$ cat src/rtl/ascon_absorb_engine_if.sv
// Handshake/bus bundle for the Ascon absorb engine.
// master: the block feeding state, length and data blocks.
// slave : the absorb engine itself.
interface ascon_absorb_engine_if #(
  parameter int LEN_W = 32
) ();
  logic             start;
  logic [1:0]       mode;
  logic [LEN_W-1:0] total_len;
  logic [319:0]     state_i;
  logic             blk_valid;
  logic             blk_ready;
  logic [127:0]     blk_data;
  logic [319:0]     state_o;
  logic             busy;
  logic             done;
  logic             err;
  logic [31:0]      perf_cycles;

  modport master (
    output start, mode, total_len, state_i, blk_valid, blk_data,
    input  blk_ready, state_o, busy, done, err, perf_cycles
  );

  modport slave (
    input  start, mode, total_len, state_i, blk_valid, blk_data,
    output blk_ready, state_o, busy, done, err, perf_cycles
  );
endinterface

$ cat src/rtl/ascon_absorb_engine.sv
// Streaming Ascon absorb engine: loads a 320-bit state and a byte length,
// absorbs rate-sized blocks (16 B for AEAD128, 8 B otherwise) with internal
// padding, and runs an iterative permutation (UNROLL rounds per clock) after
// every block. A padding-only block is generated internally when the data is
// empty or an exact multiple of the rate.
// Optional feature macro: ASCON_ABSORB_PERF_EN enables the busy-cycle counter
// on perf_cycles; without it perf_cycles is tied to zero.
module ascon_absorb_engine #(
  parameter int UNROLL = 1,   // rounds per clock: 1, 2 or 4
  parameter int LEN_W  = 32
) (
  input  logic                  clk,
  input  logic                  rst_n,
  ascon_absorb_engine_if.slave  bus
);

  localparam logic [2:0] S_IDLE = 3'd0;
  localparam logic [2:0] S_WAIT = 3'd1;
  localparam logic [2:0] S_PAD  = 3'd2;
  localparam logic [2:0] S_PERM = 3'd3;
  localparam logic [2:0] S_DONE = 3'd4;

  localparam logic [1:0] M_AEAD = 2'b00;
  localparam logic [3:0] STEP   = 4'(UNROLL);

  // Rotate a 64-bit lane right by n (n is never 0 here).
  function automatic logic [63:0] f_rotr(input logic [63:0] v, input int unsigned n);
    f_rotr = (v >> n) | (v << (32'd64 - n));
  endfunction

  // Round constant for global round index i (0..11).
  function automatic logic [7:0] f_rc(input logic [3:0] i);
    f_rc = 8'hF0 - ({4'd0, i} * 8'h0F);
  endfunction

  // One Ascon round: constant add, bitsliced 5-bit S-box, linear diffusion.
  function automatic logic [319:0] f_round(input logic [319:0] s, input logic [7:0] c);
    logic [63:0] x0, x1, x2, x3, x4;
    logic [63:0] t0, t1, t2, t3, t4;
    x0 = s[63:0];
    x1 = s[127:64];
    x2 = s[191:128] ^ {56'd0, c};
    x3 = s[255:192];
    x4 = s[319:256];
    x0 = x0 ^ x4;
    x4 = x4 ^ x3;
    x2 = x2 ^ x1;
    t0 = ~x0 & x1;
    t1 = ~x1 & x2;
    t2 = ~x2 & x3;
    t3 = ~x3 & x4;
    t4 = ~x4 & x0;
    x0 = x0 ^ t1;
    x1 = x1 ^ t2;
    x2 = x2 ^ t3;
    x3 = x3 ^ t4;
    x4 = x4 ^ t0;
    x1 = x1 ^ x0;
    x0 = x0 ^ x4;
    x3 = x3 ^ x2;
    x2 = ~x2;
    x0 = x0 ^ f_rotr(x0, 32'd19) ^ f_rotr(x0, 32'd28);
    x1 = x1 ^ f_rotr(x1, 32'd61) ^ f_rotr(x1, 32'd39);
    x2 = x2 ^ f_rotr(x2, 32'd1)  ^ f_rotr(x2, 32'd6);
    x3 = x3 ^ f_rotr(x3, 32'd10) ^ f_rotr(x3, 32'd17);
    x4 = x4 ^ f_rotr(x4, 32'd7)  ^ f_rotr(x4, 32'd41);
    f_round = {x4, x3, x2, x1, x0};
  endfunction

  logic [2:0]       r_fsm;
  logic [319:0]     r_state;
  logic [LEN_W-1:0] r_rem;
  logic [1:0]       r_mode;
  logic             r_final;
  logic [3:0]       r_rnd;      // global index of the next round to apply
  logic             r_busy;
  logic             r_blk_ready;
  logic             r_done;
  logic             r_err;

  logic [2:0]       w_fsm_nxt;
  logic [319:0]     w_state_nxt;
  logic [LEN_W-1:0] w_rem_nxt;
  logic [1:0]       w_mode_nxt;
  logic             w_final_nxt;
  logic [3:0]       w_rnd_nxt;

  logic [4:0]       w_rate;
  logic             w_full;
  logic [3:0]       w_nb;
  logic [127:0]     w_blk;
  logic [319:0]     w_perm;
  logic [3:0]       w_rnd_init;
  logic             w_last;

  assign w_rate     = (r_mode == M_AEAD) ? 5'd16 : 5'd8;
  assign w_rnd_init = (r_mode == M_AEAD) ? 4'd4 : 4'd0;   // p8 runs rounds 4..11
  assign w_full     = (r_rem >= LEN_W'(w_rate));
  assign w_nb       = r_rem[3:0];
  assign w_last     = ((r_rnd + STEP) == 4'd12);

  // Masked and padded rate block: keep valid bytes, append 0x01 after a partial block.
  always_comb begin
    w_blk = 128'd0;
    for (int b = 0; b < 16; b++) begin
      w_blk[8*b +: 8] =
        ((w_full ? (5'(b) < w_rate) : (4'(b) < w_nb)) ? bus.blk_data[8*b +: 8] : 8'h00) |
        ((!w_full && (4'(b) == w_nb)) ? 8'h01 : 8'h00);
    end
  end

  // UNROLL chained rounds starting at the current round index.
  always_comb begin
    w_perm = r_state;
    for (int k = 0; k < UNROLL; k++) begin
      w_perm = f_round(w_perm, f_rc(r_rnd + 4'(k)));
    end
  end

  // Next-state and datapath selection for the absorb FSM.
  always_comb begin
    w_fsm_nxt   = r_fsm;
    w_state_nxt = r_state;
    w_rem_nxt   = r_rem;
    w_mode_nxt  = r_mode;
    w_final_nxt = r_final;
    w_rnd_nxt   = r_rnd;
    case (r_fsm)
      S_IDLE: begin
        if (bus.start) begin
          w_state_nxt = bus.state_i;
          w_rem_nxt   = bus.total_len;
          w_mode_nxt  = bus.mode;
          w_final_nxt = 1'b0;
          w_fsm_nxt   = (bus.total_len == '0) ? S_PAD : S_WAIT;
        end else begin
          w_fsm_nxt   = S_IDLE;
        end
      end
      S_WAIT: begin
        if (bus.blk_valid && r_blk_ready) begin
          w_state_nxt = r_state ^ {192'd0, w_blk};
          w_rem_nxt   = w_full ? (r_rem - LEN_W'(w_rate)) : '0;
          w_final_nxt = !w_full;
          w_rnd_nxt   = w_rnd_init;
          w_fsm_nxt   = S_PERM;
        end else begin
          w_fsm_nxt   = S_WAIT;
        end
      end
      S_PAD: begin
        w_state_nxt = r_state ^ {312'd0, 8'h01};
        w_final_nxt = 1'b1;
        w_rnd_nxt   = w_rnd_init;
        w_fsm_nxt   = S_PERM;
      end
      S_PERM: begin
        w_rnd_nxt = r_rnd + STEP;
        if (w_last && r_final) begin
          // domain-separation flip on x4 for AEAD when the absorb completes
          w_state_nxt = w_perm ^ ((r_mode == M_AEAD) ? {1'b1, 319'd0} : 320'd0);
          w_fsm_nxt   = S_DONE;
        end else if (w_last) begin
          w_state_nxt = w_perm;
          w_fsm_nxt   = (r_rem == '0) ? S_PAD : S_WAIT;
        end else begin
          w_state_nxt = w_perm;
          w_fsm_nxt   = S_PERM;
        end
      end
      S_DONE: begin
        w_fsm_nxt = S_IDLE;
      end
      default: begin
        w_fsm_nxt = S_IDLE;
      end
    endcase
  end

  // State registers and registered status outputs.
  always_ff @(posedge clk or negedge rst_n) begin
    if (!rst_n) begin
      r_fsm       <= S_IDLE;
      r_state     <= 320'd0;
      r_rem       <= '0;
      r_mode      <= 2'b00;
      r_final     <= 1'b0;
      r_rnd       <= 4'd0;
      r_busy      <= 1'b0;
      r_blk_ready <= 1'b0;
      r_done      <= 1'b0;
      r_err       <= 1'b0;
    end else begin
      r_fsm       <= w_fsm_nxt;
      r_state     <= w_state_nxt;
      r_rem       <= w_rem_nxt;
      r_mode      <= w_mode_nxt;
      r_final     <= w_final_nxt;
      r_rnd       <= w_rnd_nxt;
      r_busy      <= (w_fsm_nxt != S_IDLE);
      r_blk_ready <= (w_fsm_nxt == S_WAIT);
      r_done      <= (w_fsm_nxt == S_DONE);
      r_err       <= bus.start && (r_fsm != S_IDLE);
    end
  end

  assign bus.state_o   = r_state;
  assign bus.busy      = r_busy;
  assign bus.blk_ready = r_blk_ready;
  assign bus.done      = r_done;
  assign bus.err       = r_err;

`ifdef ASCON_ABSORB_PERF_EN
  logic [31:0] r_perf;

  // Saturating count of busy cycles, cleared by an accepted start.
  always_ff @(posedge clk or negedge rst_n) begin
    if (!rst_n) begin
      r_perf <= 32'd0;
    end else if ((r_fsm == S_IDLE) && bus.start) begin
      r_perf <= 32'd0;
    end else if ((r_fsm != S_IDLE) && (r_perf != 32'hFFFF_FFFF)) begin
      r_perf <= r_perf + 32'd1;
    end else begin
      r_perf <= r_perf;
    end
  end

  assign bus.perf_cycles = r_perf;
`else
  assign bus.perf_cycles = 32'd0;
`endif

endmodule
$ cat src/flat_wrapper.sv
// flat-port wrapper written by rule: the top's interface ports become plain ports
module ascon_absorb_engine_flat 
#(
  parameter int UNROLL = 1,                                 
  parameter int LEN_W  = 32
)
  (clk, rst_n, bus_start, bus_mode, bus_total_len, bus_state_i, bus_blk_valid, bus_blk_data, bus_blk_ready, bus_state_o, bus_busy, bus_done, bus_err, bus_perf_cycles);
  ascon_absorb_engine_if #(.LEN_W(LEN_W)) bus_i ();
  input  logic clk;
  input  logic rst_n;
  input wire logic [$bits(bus_i.start)-1:0] bus_start;
  input wire logic [$bits(bus_i.mode)-1:0] bus_mode;
  input wire logic [$bits(bus_i.total_len)-1:0] bus_total_len;
  input wire logic [$bits(bus_i.state_i)-1:0] bus_state_i;
  input wire logic [$bits(bus_i.blk_valid)-1:0] bus_blk_valid;
  input wire logic [$bits(bus_i.blk_data)-1:0] bus_blk_data;
  output wire logic [$bits(bus_i.blk_ready)-1:0] bus_blk_ready;
  output wire logic [$bits(bus_i.state_o)-1:0] bus_state_o;
  output wire logic [$bits(bus_i.busy)-1:0] bus_busy;
  output wire logic [$bits(bus_i.done)-1:0] bus_done;
  output wire logic [$bits(bus_i.err)-1:0] bus_err;
  output wire logic [$bits(bus_i.perf_cycles)-1:0] bus_perf_cycles;
  assign bus_i.start = bus_start;
  assign bus_i.mode = bus_mode;
  assign bus_i.total_len = bus_total_len;
  assign bus_i.state_i = bus_state_i;
  assign bus_i.blk_valid = bus_blk_valid;
  assign bus_i.blk_data = bus_blk_data;
  assign bus_blk_ready = bus_i.blk_ready;
  assign bus_state_o = bus_i.state_o;
  assign bus_busy = bus_i.busy;
  assign bus_done = bus_i.done;
  assign bus_err = bus_i.err;
  assign bus_perf_cycles = bus_i.perf_cycles;
  ascon_absorb_engine #(.UNROLL(UNROLL), .LEN_W(LEN_W)) u_core (.clk(clk), .rst_n(rst_n), .bus(bus_i));
endmodule
$ cat config.mk
export PLATFORM = ihp-sg13g2
export DESIGN_NAME = ascon_absorb_engine_flat
export DESIGN_NICKNAME = d
export VERILOG_FILES = /design/src/rtl/ascon_absorb_engine_if.sv /design/src/rtl/ascon_absorb_engine.sv /design/src/flat_wrapper.sv
export SDC_FILE = /design/constraint.sdc
export NUM_CORES = 2
export LEC_CHECK = 0
export ABC_CLOCK_PERIOD_IN_PS = 3150
export BUFFER_PORTS_ARGS = -buffer_cell sg13g2_buf_2
export CAP_MARGIN = 20
export CELL_PAD_IN_SITES_DETAIL_PLACEMENT = 0
export CELL_PAD_IN_SITES_GLOBAL_PLACEMENT = 1
export CORE_ASPECT_RATIO = 0.6
export CORE_MARGIN = 24
export CORE_UTILIZATION = 25
export CTS_CLUSTER_SIZE = 4
export DETAILED_ROUTE_END_ITERATION = 8
export MAX_ROUTING_LAYER = Metal4
export PLACE_DENSITY = 0.61
export RECOVER_POWER = 50
export SYNTH_ARGS = -nofsm -noshare
export SYNTH_HDL_FRONTEND = slang
export SYNTH_SLANG_ARGS = --single-unit
$ cat constraint.sdc
create_clock -name clk -period 3.15 [get_ports clk]
set_input_delay 0.1575 -clock clk [delete_from_list [all_inputs] [get_ports clk]]
set_output_delay 0.1575 -clock clk [all_outputs]
set_load 0.01 [all_outputs]
==> flow_summary_export.csv <==
group,metric,value,unit
clock_tree,cts_resized,0,
timing,drv_fanout,1,
setup_path,crit_slowest_cell,"nor2_1",
clock_tree,cts_tree,"done",
floorplan,core_area,250800,um2
final_layout,layout.nets,6319,
setup_path,cp-start-kind,"flop",
final_layout,drive_above_1_share,13.41,%
floorplan,die_area,306200,um2
floorplan,row_count,102,
synthesis,synth_area_leaders,"dfrbpq_1 28%, xnor2_1 22%, o21ai_1 8.2%, a22oi_1 5.5%, buf_1 5.4%",
setup_path,crit_required,3390,ps
synthesis,yosysMostFrequentCell,"xnor2_1",
final_layout,syn_to_final_growth,25.64,%
global_routing,antenna_found_initial,1,
setup_path,critPathLaunch,"u_core.r_rem[27]",
floorplan,ios,842,
global_routing,grt_max_degree,17,
routing,dr.pass1.iters,5,
routing,drtIter0Drc,3796,
routing,ant_nets,0,
final_layout,nFillCells,16880,
routing,wl_per_cell,57.16,um
final_layout,n_antenna_cell,0,
place,hpwl,292800,um
global_routing,gr-total-overflow,0,
global_routing,grt_pass1_vias,38790,
synthesis,synth_common_cells,"949 x xnor2_1, 577 x o21ai_1, 469 x buf_1",
synthesis,synth_cell_type_count,33,
run_status,violations,"max-fanout violations",
timing,finalSetupViolations,0,
synthesis,synth_top_cell_area_share,28.17,%
clock_tree,cts_max_level,4,
timing,hold_viol_final,0,
floorplan,die_w,698.6,um
run_status,status,"finished, violations left",
setup_path,ff2ff_path_depth,10,
timing,rsz0062_at_grt,"no",
clock_tree,cts_buffer_depth,3,
clock_tree,clock_latency,370,ps
synthesis,synth_seq_cells,365,
clock_tree,numCtsBuffers,109,
floorplan,start_util,25.32,%
clock_tree,path_clk_slew,20,ps
setup_path,path_class,"flop to flop",
floorplan,num_tap_cells,0,
setup_path,worst_setup_path_end_kind,"flop",
routing,vias_per_cell,6.957,
timing,fin_setup_tns,0,ps
timing,slew_headroom,63.91,%
clock_tree,clockRootBuffer,"buf_16",
timing,fin_skew,21.41,ps
synthesis,yosysSeqAreaShare,28.17,%
job,cap_viol_max_count,0,
synthesis,yosysWarnings,1,
synthesis,yosysTopAreaCell,"dfrbpq_1",
routing,vias,40610,
global_routing,grt_first_pass_wirelength,425000,um
setup_path,crit_end,"u_core.bus.state_o[27]",
setup_path,cp_max_fo,7,
min_path,hp-class,"input port to flop",
timing,clock.fmax,329.2,MHz
setup_path,reg2reg_slack,110,ps
timing,maxSlewViolCount,0,
global_routing,grt_usage,18.56,%
synthesis,syn_area_per_cell,13.56,um2
place,gp_congestion,0.7813,
synthesis,postSynthCellCount,4683,
floorplan,die_h,438.3,um
synthesis,synth_top_flop_cell,"dfrbpq_1",
timing,tightestPinTransition,904.9,ps
setup_path,cp.arrival,3280,ps
timing,timing.final.crit_share,96.44,%
clock_tree,cts_sinks,365,
routing,drc,0,
setup_path,max_stage_delay,450,ps
setup_path,timing.rr.end,"u_core.bus.state_o[27]",
timing,period_minus_slack,3038,ps
synthesis,syn_area,63480,um2
setup_path,crit_chain,"or3_1 > or3_1 > nor2_1 > buf_1 > nand3_1 > and2_1 > a22oi_1 > dlygate4sd3_1 > o21ai_1 > dlygate4sd3_1",
place,port_buffers,809,
routing,wirelength,333600,um
setup_path,worstReg2RegStart,"u_core.r_rem[27]",
worst min-delay path by stage:
stage	depth (start not counted)	endpoint	slack, ps	startpoint
6_report	3	u_core.bus.state_o[277]	50	bus_state_i[277]
5_1_grt	3	u_core.bus.state_o[277]	10	bus_state_i[277]
3_3_place_gp	2	u_core.r_rem[8]	280	u_core.r_rem[8]
3_5_place_dp	2	u_core.r_rem[24]	280	u_core.r_rem[24]
2_1_floorplan	0	u_core.bus.blk_ready	250	rst_n
4_1_cts	3	u_core.bus.state_o[3]	0.9	bus_state_i[3]
cells in the final DEF (no fill, tap or decap), drive strengths merged, types with 13 or more instances in the layout:
cell type    netlist  layout
xor2             178     178
or3               13      13
a21oi            165     165
a221oi            73      73
buf              634    1435
dfrbpq           365     365
inv               61      63
or2               18      18
nor2b            177     177
nand3             59      59
o21ai            577     577
nand2            414     414
nor4              39      39
a21o              41      41
nor2             132     132
tielo              1      32
mux2              33      33
and2             148     148
nand4             61      61
a22oi            323     323
nand2b            16      16
nor3             143     143
and3              38      38
dlygate4sd3        0     320
xnor2            949     949
worst max-delay path: cells and delay by family, from the launching register on:
family | cells | cell delay [ps]
compound gates | 2 | 190
buf+inv | 3 | 1010
flops | 1 | 200
simple gates | 5 | 1510
flip-flops by register name, summed over array words and instances, names as in the netlist:
| name | cells |
|---|---|
| u_core.bus.state_o | 320 |
| u_core.r_rem | 32 |
| u_core.r_rnd | 4 |
| u_core.r_fsm | 2 |
| u_core.r_mode | 2 |
| u_core.bus.blk_ready | 1 |
| u_core.bus.busy | 1 |
| u_core.bus.done | 1 |
| u_core.bus.err | 1 |
| u_core.r_final | 1 |
metal layers:
metal	part of all wire [%]	vias to the layer above	wire length (um)	global-route usage (%)
Metal1	-	18320	-	-
Metal2	44	20270	145700	28.77
Metal3	50	2025	167700	24.75
Metal4	6.1	0	20260	0.5891
Metal5	0	-	0	-
through the flow:
| stage | setup slack, ps | std cells | area (um2) | util (%) | hold WS, ps |
|---|---|---|---|---|---|
| 2_1_floorplan | 1597 | 4714 | 63710 | - | 254.1 |
| 3_3_place_gp | 767.7 | 5391 | 69650 | 27.78 | 275.3 |
| 3_5_place_dp | 741.8 | 5393 | 69670 | 27.78 | 278.5 |
| 4_1_cts | 49.97 | 5823 | 79950 | 31.88 | 0.8539 |
| 5_1_grt | 7.781 | 5837 | 79760 | 31.81 | 9.968 |
| 6_report | 112.0 | 5837 | 79760 | 31.81 | 47.25 |
timing repair:
item | CTS | global route
endpoints found under the hold margin | 259 | 5
setup buffers | 0 | 9
setup endpoints to repair | 0 | 12
hold buffers | 315 | 5
cell type report:
| class | count | area (um2) | area share, % |
|---|---|---|---|
| Multi-Input combinational cell | 3622 | 40020 | 50.17 |
| Sequential cell | 365 | 17880 | 22.42 |
| Timing Repair Buffer | 1642 | 16160 | 20.26 |
| Clock buffer | 113 | 5126 | 6.426 |
| Inverter | 61 | 332.0 | 0.4163 |
| Tie cell | 32 | 232.2 | 0.2912 |
| Clock inverter | 2 | 12.70 | 0.01592 |
cells by family (layout without fill, tap and decap cells):
| family | after synthesis | count (layout) | share of synthesized area (%) |
|---|---|---|---|
| xor gates and xnor gates | 1127 | 1127 | 25.77 |
| and+or+nand+nor | 1283 | 1283 | 17.69 |
| DFF | 365 | 365 | 28.17 |
| muxes | 33 | 33 | 0.9433 |
| other | 1 | 32 | 0.01143 |
| AOI/OAI and AO/OA | 1179 | 1179 | 18.62 |
| buffers and inverters | 695 | 1818 | 8.790 |
Power is not shown: default switching activity piles up to over one toggle a cycle in this logic, so the estimate is an artifact.
